### src/rtl/vector_line_draw.sv
// Bresenham segment rasteriser driving the x/y DAC channels of the vector display.
// Segments are accepted in IDLE, set up for one cycle, then walked one point per enable tick.
module vector_line_draw #(
    parameter int OUT_WIDTH = 8
) (
    input  logic                 clk,
    input  logic                 rst,
    input  logic                 enable,
    input  logic                 seg_valid,
    output logic                 seg_ready,
    input  logic [OUT_WIDTH-1:0] x0_in,
    input  logic [OUT_WIDTH-1:0] y0_in,
    input  logic [OUT_WIDTH-1:0] x1_in,
    input  logic [OUT_WIDTH-1:0] y1_in,
    output logic [OUT_WIDTH-1:0] x_out,
    output logic [OUT_WIDTH-1:0] y_out,
    output logic                 busy,
    output logic                 done
);
    localparam int SW = OUT_WIDTH + 2;

    typedef enum logic [1:0] {IDLE, SETUP, DRAW} state_t;

    state_t                 state_q, state_d;
    logic [OUT_WIDTH-1:0]   x0_q, x0_d, y0_q, y0_d, x1_q, x1_d, y1_q, y1_d;
    logic [OUT_WIDTH-1:0]   x_q, x_d, y_q, y_d;
    logic signed [SW-1:0]   dx_q, dx_d, dy_q, dy_d, err_q, err_d;
    logic                   sx_neg_q, sx_neg_d, sy_neg_q, sy_neg_d;
    logic                   done_q, done_d;

    logic [OUT_WIDTH-1:0]   abs_x, abs_y;
    logic signed [SW:0]     e2, dx_ext, dy_ext;
    logic signed [SW-1:0]   err_n;

    always_comb begin
        abs_x  = (x1_q >= x0_q) ? x1_q - x0_q : x0_q - x1_q;
        abs_y  = (y1_q >= y0_q) ? y1_q - y0_q : y0_q - y1_q;
        e2     = {err_q, 1'b0};
        dx_ext = {dx_q[SW-1], dx_q};
        dy_ext = {dy_q[SW-1], dy_q};
        err_n  = err_q;

        state_d  = state_q;
        x0_d     = x0_q;
        y0_d     = y0_q;
        x1_d     = x1_q;
        y1_d     = y1_q;
        x_d      = x_q;
        y_d      = y_q;
        dx_d     = dx_q;
        dy_d     = dy_q;
        err_d    = err_q;
        sx_neg_d = sx_neg_q;
        sy_neg_d = sy_neg_q;
        done_d   = 1'b0;

        case (state_q)
            IDLE: begin
                if (seg_valid) begin
                    x0_d    = x0_in;
                    y0_d    = y0_in;
                    x1_d    = x1_in;
                    y1_d    = y1_in;
                    state_d = SETUP;
                end
            end
            SETUP: begin
                dx_d     = $signed({2'b00, abs_x});
                dy_d     = -$signed({2'b00, abs_y});
                err_d    = $signed({2'b00, abs_x}) - $signed({2'b00, abs_y});
                sx_neg_d = !(x0_q < x1_q);
                sy_neg_d = !(y0_q < y1_q);
                x_d      = x0_q;
                y_d      = y0_q;
                state_d  = DRAW;
            end
            DRAW: begin
                if (enable) begin
                    if (x_q == x1_q && y_q == y1_q) begin
                        done_d  = 1'b1;
                        state_d = IDLE;
                    end else begin
                        // Both tests use the pre-step e2 so a diagonal step applies dx and dy together.
                        if (e2 >= dy_ext) begin
                            err_n = err_n + dy_q;
                            x_d   = sx_neg_q ? x_q - 1'b1 : x_q + 1'b1;
                        end
                        if (e2 <= dx_ext) begin
                            err_n = err_n + dx_q;
                            y_d   = sy_neg_q ? y_q - 1'b1 : y_q + 1'b1;
                        end
                        err_d = err_n;
                    end
                end
            end
            default: state_d = IDLE;
        endcase
    end

    always_ff @(posedge clk) begin
        if (rst) begin
            state_q  <= IDLE;
            x0_q     <= '0;
            y0_q     <= '0;
            x1_q     <= '0;
            y1_q     <= '0;
            x_q      <= '0;
            y_q      <= '0;
            dx_q     <= '0;
            dy_q     <= '0;
            err_q    <= '0;
            sx_neg_q <= 1'b0;
            sy_neg_q <= 1'b0;
            done_q   <= 1'b0;
        end else begin
            state_q  <= state_d;
            x0_q     <= x0_d;
            y0_q     <= y0_d;
            x1_q     <= x1_d;
            y1_q     <= y1_d;
            x_q      <= x_d;
            y_q      <= y_d;
            dx_q     <= dx_d;
            dy_q     <= dy_d;
            err_q    <= err_d;
            sx_neg_q <= sx_neg_d;
            sy_neg_q <= sy_neg_d;
            done_q   <= done_d;
        end
    end

    assign seg_ready = (state_q == IDLE) && !rst;
    assign busy      = (state_q != IDLE);
    assign x_out     = x_q;
    assign y_out     = y_q;
    assign done      = done_q;
endmodule

### config.mk
export PLATFORM = asap7
export DESIGN_NAME = vector_line_draw
export DESIGN_NICKNAME = d
export VERILOG_FILES = /design/src/rtl/vector_line_draw.sv
export SDC_FILE = /design/constraint.sdc
export NUM_CORES = 1
export LEC_CHECK = 0
export ABC_AREA = 1
export BUFFER_PORTS_ARGS = -buffer_cell BUFx4_ASAP7_75t_R
export CAP_MARGIN = 20
export CELL_PAD_IN_SITES_DETAIL_PLACEMENT = 0
export CELL_PAD_IN_SITES_GLOBAL_PLACEMENT = 1
export CORE_MARGIN = 1.2
export CORE_UTILIZATION = 44
export CORNER = TC
export DETAILED_ROUTE_END_ITERATION = 10
export PLACE_DENSITY = 0.81
export SYNTH_ARGS = -nofsm -noshare
export SYNTH_HDL_FRONTEND = slang
export SYNTH_SLANG_ARGS = --single-unit
### constraint.sdc
# times in ps, capacitances in fF
create_clock -name clk -period 500 [get_ports clk]
set_input_delay 75 -clock clk [delete_from_list [all_inputs] [get_ports clk]]
set_output_delay 75 -clock clk [all_outputs]
set_load 1 [all_outputs]
==> results of run 1 <==
## registers in the layout, indices dropped and copies added (netlist names), 2 cells and up
register  flops
x1_q          8
x0_q          8
dx_q          8
y0_q          8
x_out         8
state_q       2
err_q        10
dy_q          9
y_out         8
y1_q          8
## report_power, final
| group | total [W] | switching, W | internal, W |
|---|---|---|---|
| combinational | 0.000772 | 0.000432 | 0.000340 |
| clock | 0.000172 | 0.0000702 | 0.000102 |
| sequential | 0.000247 | 0.0000280 | 0.000219 |
## metal layers
layer,up-vias,share of wire [%],GRT usage (%)
M7,-,0,0
M6,0,0,0
M5,0,2.3,1.93
M4,42,7.1,1.60
M3,315,49,16.6
M2,4701,42,20.1
M1,3592,-,-
## per-stage QoR
step | cells | setup TNS [ps]
after floorplan | 1060 | -55.3
final | 1292 | 0
after global routing | 1292 | -28.9
after global placement | 1270 | 0
after CTS | 1286 | 0
after detailed placement | 1270 | 0
## worst min path at each step
stage | start | end | cells past startpoint
after global placement | y_out[3]$_SDFFE_PP0P_ | y_out[3]$_SDFFE_PP0P_ | 2
after global routing | enable | done$_SDFF_PP0_ | 2
after detailed placement | y_out[3]$_SDFFE_PP0P_ | y_out[3]$_SDFFE_PP0P_ | 2
after floorplan | y_out[3]$_SDFFE_PP0P_ | y_out[3]$_SDFFE_PP0P_ | 2
after CTS | seg_valid | state_q[0]$_SDFFE_PP0P_ | 2
final | enable | done$_SDFF_PP0_ | 2
## cell type report
| type | instances | share of cell area, % |
|---|---|---|
| clock inverters | 1 | 0.0545 |
| multi-input cells | 748 | 61.8 |
| well taps | 120 | 2.62 |
| clock buffers | 15 | 1.90 |
| flip-flops and latches | 80 | 17.5 |
| inverters | 193 | 6.70 |
| repair buffers | 135 | 9.51 |
## cell usage in the layout, fill, tap and decap left out, types with 20 or more instances in the layout
cell type    n
AO21x1      86
AND2x2      29
NAND2x1     90
DFFHQNx1    80
BUFx4       63
OA21x2     119
XOR2x2      51
BUFx3       79
INVx2       20
INVx1      168
AOI21x1     78
OAI21x1     55
NOR2x1     100
## worst reg2reg max path, stage by stage, from the launching register on
cell and delay (ps):
DFFHQNx1 85, XNOR2x1 38, NAND2x1 18, NOR2x1 16
OAI21x1 17, BUFx3 24, NAND3x1 35, BUFx3 41
NAND3x1 24, AOI21x1 25, INVx2 13, NAND2x1 24
INVx2 19, NAND2x2 17, NOR2x1 15, AOI21x1 20
INVx2 11, AOI21x1 13, NAND2x1 13, AOI21x1 12
## timing repair
action	in CTS	in global routing
setup endpoints to repair	0	3
gates resized for setup	0	1
setup buffers	0	6
## logic make-up after synthesis
logic type      Yosys count  share of synthesized area [%]
compound gates          362                           32.4
flops                    80                           19.7
xor+xnor                 72                           9.78
buf+inv                 232                           10.7
simple gates            295                           24.6
fa+ha+maj                19                           2.90
==> metrics.md, run 1 <==
| Metric | Value |
|---|---|
| CTS sink count | `80` |
| Power Density | `8910 nW/µm²` |
| Reg clk slew, reported paths | `around 28 ps` |
| Setup WS post-layout | `10.1 ps` |
| Top_reg_cell synth | `DFFHQNx1` |
| Worst R2R End | `err_q[8]$_SDFFE_PP0P_` |
| Leak pwr | `between 100 and 150 nW` |
| Hold Vio Cnt, Final | `0` |
| CP Class | `register to register` |
| Slowest-stage cell, CP | `DFFHQNx1` |
| Critical Path End | `err_q[8]$_SDFFE_PP0P_` |
| H-tree depth | `3` |
| First-pass GRT wire length | `3.92 mm` |
| RSZ-0062 raised after global routing | `true` |
| CTS Hold Bufs | `0` |
| DP Wirelength | `2.02 mm` |
| Share of cells above drive strength 1 | `a little under two fifths` |
| Area Growth Syn to Fin | `12.8%` |
| Worst hold slack | `32.4 ps` |
| Register Area | `23.3 µm²` |
| I/O pins | `between 50 and 60` |
| Mean Syn Cell Area | `0.112 µm²` |
| Worst path cell trace | `XNOR2x1, NAND2x1, NOR2x1, OAI21x1, BUFx3, NAND3x1, BUFx3, NAND3x1, AOI21x1, INVx2, NAND2x1, INVx2, NAND2x2, NOR2x1, AOI21x1, INVx2, AOI21x1, NAND2x1, AOI21x1` |
| Reg2reg setup slack | `just over 10 ps` |
| CP max stage delay | `85 ps` |
| Grt total ovfl | `0` |
| Post-DRT Antenna Nets | `0` |
| FF-to-FF path depth | `19` |
| Post-synthesis async set-or-reset flop share | `0%` |
| Fin area | `134 µm²` |
| Pin count of the biggest net entering global routing | `39` |
| Worst Tran Pin Value | `138 ps` |
| Final setup viols | `0` |
| 1st-pass router iterations | `4` |
| M4 routed WL | `172 µm` |
| Yosys reg bits | `80` |
| DRC errors left | `0` |
| Overall power | `0.00119 W` |
| Gpl congestion | `a little under 0.6` |
| Sequential-to-total area share from yosys stat | `19.7%` |
| Period Utilization, post-route | `98.0%` |
| Yosys warns | `1` |
| RR Startpoint | `err_q[7]$_SDFFE_PP0P_` |
| Tot GR Track Use | `8.30%` |
| Post-layout util | `around half` |
| Number of port buffers | `54` |
| Num CTS Buffers | `9` |
| Post-Route Skew | `4.87 ps` |
| Final max-slew violation count | `0` |
| Kind of cell adding the most delay to the critical path | `simple AND/OR/NAND/NOR gates` |
| Place WS | `1.63 ps` |
| Net Count, Synth | `1109` |
| Worst path buffer plus inverter count | `5` |
| Critical path peak fanout | `8` |
| Worst Hold Class | `input pin to register` |
| Number of global-route vias before repair | `7953` |
| Detailed-route wire length | `roughly 2.4 mm` |
| Worst-skew pair later-pin latency | `around 66 ps` |
| Full die area | `354 µm²` |
| CORE AREA | `approximately 270 µm²` |
| Multi-input gate area | `82.6 µm²` |
| Top cells by count, synth | `172 x INVx1, 119 x OA21x2, 100 x NOR2x1, 90 x NAND2x1, 86 x AO21x1` |
| Worst setup EP type | `register` |
| Minimum clock period | `490 ps` |
| CTS root buf | `BUFx4` |
| Mapped cell area | `119 µm²` |
| Fin nets | `roughly 1.2k` |
| Slew margin rel. | `56.8%` |
| Die Ht | `18.8 µm` |
| Count leader, synth | `INVx1` |
| First DRT Iteration DRCs | `between 150 and 200` |
| Crit path launch | `err_q[7]$_SDFFE_PP0P_` |
| Diodes inserted | `0` |
| Status | `complete, no violations` |
| WP data arrival | `546 ps` |
| Max Cap Viol | `0` |
| CTS max path bufs | `2` |
| Placement Cell Area | `131 µm²` |
| WP depth | `19` |
| Area leader, netlist | `DFFHQNx1` |
| FMAX | `2040 MHz` |
| Via count | `around 8.7k` |
| Die W | `18.8 µm` |
| CTS tree | `done` |
| Share of the synthesized area in the top cell type | `19.7%` |
| Top post-synthesis cells by area | `DFFHQNx1 20%, OA21x2 10%, AOI21x1 7.7%` |
| Vias per cell | `~6.7` |
| Starting Density | `44.7%` |
| Critical Path RT | `556 ps` |
| Cell variety after synth | `44` |
| Syn Inst Count | `between 1k and 1.5k` |
| DRT M2 WL | `1.02 mm` |
| Crit path launch type | `register` |
| Cell Rows | `60` |
| M3 WL | `about 1.2 mm` |
| Critical path's most frequent cell | `AOI21x1` |
| # fillers | `1472` |
| Max VDD drop | `3850 µV` |
| Routed length per placed instance | `around 1.9 µm` |
No activity file was read; power rests on OpenSTA's default activity.
==> inputs of run 2 (changes only) <==
ABC_AREA = unset   (was 1)
PLACE_DENSITY = 0.8   (was 0.81)
==> run 2 against run 1 <==
Net effect:
- sequential power about the same
- critical endpoint is now err_q[9]$_SDFFE_PP0P_
- clock skew increased by 0.12 ps
- sequential share of layout area decreased by 0.46 points
- global-route usage increased by 0.75 points
- first-iteration DRC count increased by 18%
- the flow now finishes with violations (negative setup slack)
- wire length increased by 6.5%
- clock power about the same
- critical path type unchanged
==> metrics.md, run 2 <==
| Metric | Value |
|---|---|
| Most flops, register | `err_q` |
| Vias per cell | `7.29` |
| Cell variety after synth | `45` |
| WP data arrival | `629 ps` |
| Largest registers | `err_q x10, dy_q x9` |
| Count leader, synth | `INVx1` |
| Die Ht | `18.4 µm` |
| Worst setup EP type | `register` |
| First DRT Iteration DRCs | `about 200` |
| H-tree depth | `3` |
| Grt total ovfl | `0` |
| Gpl congestion | `just under 0.6` |
| Period Utilization, post-route | `114%` |
| Yosys reg bits | `80` |
| Leak pwr | `roughly 130 nW` |
| Mapped cell area | `113 µm²` |
| Place WS | `-78.4 ps` |
| Post-Route Skew | `4.99 ps` |
| DRT M2 WL | `1.09 mm` |
| Pin count of the biggest net entering global routing | `64` |
| Status | `finished with violations` |
| Top post-synthesis cells by area | `DFFHQNx1 21%, XNOR2x2 11%, OA211x2 8.0%` |
| Max Cap Viol | `0` |
| Fin area | `137 µm²` |
| Critical path's most frequent cell | `MAJx2` |
| Cell Rows | `58` |
| Yosys warns | `1` |
| Tot GR Track Use | `9.06%` |
| Worst path buffer plus inverter count | `3` |
| Worst-skew pair later-pin latency | `around 67 ps` |
| First-pass GRT wire length | `around 4.0 mm` |
| Slowest-stage cell, CP | `DFFHQNx1` |
| Cells after DPL | `1214` |
| Num CTS Buffers | `9` |
| Setup WS post-layout | `-72.1 ps` |
| Diodes inserted | `0` |
| Kind of cell adding the most delay to the critical path | `adder cells` |
| Syn Inst Count | `924` |
| M3 WL | `1.26 mm` |
| I/O pins | `55` |
| Mean Syn Cell Area | `between 0.1 and 0.15 µm²` |
| Area leader, netlist | `DFFHQNx1` |
| Worst path cell trace | `INVx2, OR2x2, FAx1, INVx1, MAJx2, OA211x2, OR2x6, NAND2x1, OA21x2, FAx1, AO21x1, OA21x2, FAx1, INVx1, MAJx2, MAJx2, MAJx2, MAJx2, OA21x2, OAI22x1, OR3x1` |
| 1st-pass router iterations | `4` |
| Routed length per placed instance | `2.09 µm` |
| Placement Cell Area | `roughly 130 µm²` |
| Final setup viols | `7` |
| Critical Path RT | `556 ps` |
| Crit path launch type | `register` |
| Top cells by count, synth | `90 x INVx1, 87 x NAND2x1, 80 x DFFHQNx1, 78 x XNOR2x2, 77 x OA211x2` |
| CTS sink count | `80` |
| Number of global-route vias before repair | `8142` |
| DP Wirelength | `2.08 mm` |
| Via count | `9059` |
| Die W | `approximately 18 µm` |
| CTS root buf | `BUFx4` |
| CTS max path bufs | `2` |
| Commonest cells after routing, fill and taps aside | `196 x BUFx3, 88 x INVx1, 87 x NAND2x1, 80 x DFFHQNx1, 78 x XNOR2x2` |
| Max VDD drop | `4250 µV` |
| Number of port buffers | `54` |
| Starting Density | `45.2%` |
| CTS tree | `done` |
| Hold Vio Cnt, Final | `0` |
| M4 routed WL | `186 µm` |
| Top_reg_cell synth | `DFFHQNx1` |
| CP Class | `register to register` |
| Commonest non-fill, non-tap cell in the layout | `BUFx3` |
| Max reg flops | `10` |
| Critical path peak fanout | `5` |
| DRC errors left | `0` |
| Worst Tran Pin Value | `roughly 150 ps` |
| Worst hold slack | `30.6 ps` |
| Area Growth Syn to Fin | `21.7%` |
| Final max-slew violation count | `0` |
| FMAX | `between 1500 and 2000 MHz` |
| RSZ-0062 raised after global routing | `true` |
| Share of the synthesized area in the top cell type | `20.7%` |
| CORE AREA | `around 250 µm²` |
| Power Density | `a little over 9000 nW/µm²` |
| Fin nets | `1170` |
| Minimum clock period | `572 ps` |
| Post-DRT Antenna Nets | `0` |
| Final Non-Filler Cells | `1242` |
| Slew margin rel. | `between 50% and 60%` |
| Reg clk slew, reported paths | `29 ps` |
| CP max stage delay | `61 ps` |
| Failing checks | `negative setup slack` |
| Detailed-route wire length | `2.59 mm` |
| Full die area | `339 µm²` |
| Worst Hold Class | `input pin to register` |
| Post-synthesis async set-or-reset flop share | `0%` |
| Net Count, Synth | `roughly 970` |
| Sequential-to-total area share from yosys stat | `20.7%` |
| CTS Hold Bufs | `0` |
| Share of cells above drive strength 1 | `52.7%` |
## run 2: report_power, final
part	total (W)	internal [W]	switching, W	leakage (nW)
Sequential	0.000244	0.000219	0.0000253	18.0
Clock	0.000175	0.000102	0.0000736	3.78
Combinational	0.000865	0.000492	0.000373	109
Total	0.00128	0.000813	0.000472	130
## run 2: cell type report
class | instances | area, µm²
Tap cell | 116 | 3.38
Inverter | 91 | 4.02
Timing Repair Buffer | 259 | 24.0
Fill cell | 1328 | 112
Sequential cell | 80 | 23.3
Clock buffer | 14 | 2.46
Clock inverter | 2 | 0.219
Multi-Input combinational cell | 680 | 79.9
## run 2: cells by family after synthesis
family,Yosys count,share of synthesized area [%]
compound gates,276,28.6
xor+xnor,103,14.7
fa+ha+maj,48,6.42
buf+inv,164,8.66
flops,80,20.7
simple gates,253,20.9
## run 2: final timing paths
path                                end                  start  slack [ps]  cells past startpoint
hold / removal          done$_SDFF_PP0_                 enable          31                      2
setup / recovery  err_q[9]$_SDFFE_PP0P_   y1_q[0]$_SDFFE_PP0P_         -72                     21
setup reg to reg  err_q[9]$_SDFFE_PP0P_   y1_q[0]$_SDFFE_PP0P_         -72                     21
hold reg to reg   y_out[3]$_SDFFE_PP0P_  y_out[3]$_SDFFE_PP0P_          65                      1
## run 2: routing by layer
layer | track usage [%] | up-vias | part of all wire, %
M5 | 1.95 | 0 | 2.1
M6 | 0 | 0 | 0
M7 | 0 | - | 0
M4 | 1.74 | 55 | 7.2
M1 | - | 3607 | -
M2 | 21.9 | 4968 | 42
M3 | 18.3 | 429 | 49
## run 2: per-stage QoR
step                      TNS [ps]  util (%)  power [W]
after floorplan               -545         -   0.000896
after global placement        -361      53.4    0.00109
after detailed placement      -394      53.4    0.00109
after CTS                     -344      54.8    0.00128
after global routing          -487      55.0    0.00133
final                         -368      55.0    0.00128
## run 2: repair_timing
| action | 4_1_cts | 5_1_grt |
|---|---|---|
| setup buffers | 8 | 6 |
| pin swaps | 9 | 7 |
| resized for setup | 5 | 6 |
| setup endpoints to repair | 7 | 10 |
==> inputs of run 3 (changes only) <==
GPL_TIMING_DRIVEN = 0   (was unset)
==> run 3 against run 2 <==
Net effect:
- the flow still finishes with violations (negative setup slack)
- die area unchanged
- total power down 8.3%
- sequential share of layout area up 1.1 points
- hold slack better by 1.5 ps
- wire length up 7.9%
- cell area down 5.8%
- non-clock buffer count down 79
- fmax down 3.6%
==> metrics.md, run 3 (same netlist as run 2, synthesis figures left out) <==
| Metric | Value |
|---|---|
| Status | `finished with violations` |
| Failing checks | `negative setup slack` |
| Setup total negative slack | `-488 ps` |
| CTS max path bufs | `2` |
| H-tree depth | `3` |
| Critical Path RT | `556 ps` |
| Gpl congestion | `0.582` |
| Number of port buffers | `53` |
| DRC errors left | `0` |
| FMAX | `1690 MHz` |
| Crit path launch type | `register` |
| Worst-skew pair later-pin latency | `a little under 70 ps` |
| Worst Hold Class | `input pin to register` |
| Final setup viols | `9` |
| Detailed-route wire length | `2.80 mm` |
| CORE AREA | `roughly 250 µm²` |
| Kind of cell adding the most delay to the critical path | `adder cells` |
| I/O pins | `55` |
| CP max stage delay | `67 ps` |
| First DRT Iteration DRCs | `265` |
| RSZ-0062 raised after global routing | `true` |
| DRT M2 WL | `between 1 and 1.5 mm` |
| Largest registers | `err_q x10, dy_q x9` |
| M4 routed WL | `255 µm` |
| Period Utilization, post-route | `119%` |
| Grt total ovfl | `0` |
| Worst Tran Pin Value | `97.1 ps` |
| Tot GR Track Use | `9.76%` |
| Hold Vio Cnt, Final | `0` |
| GR Layer Usage M4 | `2.46%` |
| Final Non-Filler Cells | `1163` |
| Share of cells above drive strength 1 | `around 50%` |
| Starting Density | `45.2%` |
| 1st-pass router iterations | `4` |
| DP Wirelength | `between 2 and 2.5 mm` |
| Critical path peak fanout | `6` |
| Setup WS post-layout | `-93.3 ps` |
| Worst setup EP type | `register` |
| Slowest-stage cell, CP | `DFFHQNx1` |
| Max VDD drop | `between 3000 and 4000 µV` |
| Final max-slew violation count | `0` |
| Commonest cells after routing, fill and taps aside | `86 x INVx1, 86 x NAND2x1, 78 x XNOR2x2, 77 x OA211x2, 77 x DFFHQNx1` |
| Max reg flops | `10` |
| Power Density | `about 9000 nW/µm²` |
| Layer with the highest usage | `M2` |
| Most flops, register | `err_q` |
| Reg clk slew, reported paths | `31 ps` |
| Worst path buffer plus inverter count | `3` |
| Cell Rows | `just under 60` |
| Routed length per placed instance | `2.40 µm` |
| Die Ht | `18.4 µm` |
| Full die area | `339 µm²` |
| Num CTS Buffers | `9` |
| Max Cap Viol | `0` |
| Post-DRT Antenna Nets | `0` |
| CTS root buf | `BUFx4` |
| CTS tree | `done` |
| Fin nets | `~1.1k` |
| CP Class | `register to register` |
| Post-Route Skew | `6.97 ps` |
| Pin count of the biggest net entering global routing | `17` |
| Via count | `between 8k and 9k` |
| M3 usage | `19.2%` |
| Critical path's most frequent cell | `MAJx2` |
| CTS sink count | `80` |
| First-pass GRT wire length | `4.23 mm` |
| Vias per cell | `7.67` |
| Die W | `between 15 and 20 µm` |
| Diodes inserted | `0` |
| Area Growth Syn to Fin | `14.6%` |
| M2 Use GR | `around a quarter` |
| M3 WL | `1.34 mm` |
| Slew margin rel. | `69.7%` |
| WP data arrival | `649 ps` |
| Minimum clock period | `593 ps` |
| Overall power | `0.00118 W` |
| Cells after DPL | `1093` |
| Worst path cell trace | `INVx2, OR2x2, FAx1, INVx1, MAJx2, OA211x2, OR2x6, AND3x1, OR4x1, AO21x1, OA21x2, FAx1, INVx1, MAJx2, MAJx2, MAJx2, MAJx2, OA21x2, OAI22x1, OR3x1` |
| Leak pwr | `116 nW` |
| Number of global-route vias before repair | `7835` |
| Worst hold slack | `32.1 ps` |
==> run 3: cell count changes in the layout (fill, tap and decap cells not counted), moves of 2 or more <==
cell          change
INVx3             +2
DFFHQNx1          -3
INVx5             +2
CKINVDCx5p33      +2
BUFx3           -130
BUFx24            -3
INVx1             -2
BUFx2            +52
DFFHQNx2          +3
==> run 3: final timing paths <==
path	start	endpoint	slack (ps)	cells past startpoint
worst max-delay path	y1_q[0]$_SDFFE_PP0P_	err_q[9]$_SDFFE_PP0P_	-93	20
worst min-delay path	enable	done$_SDFF_PP0_	32	2
worst max register to register	y1_q[0]$_SDFFE_PP0P_	err_q[9]$_SDFFE_PP0P_	-93	20
worst min register to register	y_out[3]$_SDFFE_PP0P_	y_out[3]$_SDFFE_PP0P_	64	1
==> run 3: timing repair <==
| action | 4_1_cts | 5_1_grt |
|---|---|---|
| endpoints found under the setup margin | 9 | 9 |
| resized for setup | 26 | 3 |
| hold buffers | 0 | 0 |
| hold endpoints to repair | 0 | 0 |
| setup buffers | 44 | 17 |
| pin swaps | 28 | 18 |
==> run 3: final cells by class <==
| class | instances | area (µm²) |
|---|---|---|
| repair buffers | 111 | 10.7 |
| well taps | 116 | 3.38 |
| fillers | 1352 | 120 |
| flip-flops and latches | 80 | 23.4 |
| clock inverters | 7 | 1.17 |
| clock buffers | 9 | 0.919 |
| multi-input cells | 680 | 80.1 |
| plain buffers | 69 | 5.54 |
| inverters | 91 | 4.07 |
==> run 3: per-stage QoR <==
| stage | instance area, µm² | setup slack [ps] | utilization (%) |
|---|---|---|---|
| floorplan | 113 | -114 | - |
| global placement | 122 | -149 | 48.8 |
| detailed placement | 122 | -151 | 48.8 |
| CTS | 128 | -95.1 | 51.4 |
| global route | 129 | -106 | 51.8 |
| finish | 129 | -93.3 | 51.8 |
==> run 3: power breakdown <==
group / internal [W] / switching (W) / total, W
clock: 0.0000421 / 0.0000834 / 0.000126
sequential: 0.000219 / 0.0000219 / 0.000241
combinational: 0.000438 / 0.000373 / 0.000811
total: 0.000699 / 0.000478 / 0.00118
==> run 3: metal layers <==
layer	part of all wire, %	vias to the layer above
M7	0	-
M4	9.1	48
M5	1.5	0
M3	48	476
M2	41	4948
M1	-	3452
M6	0	0
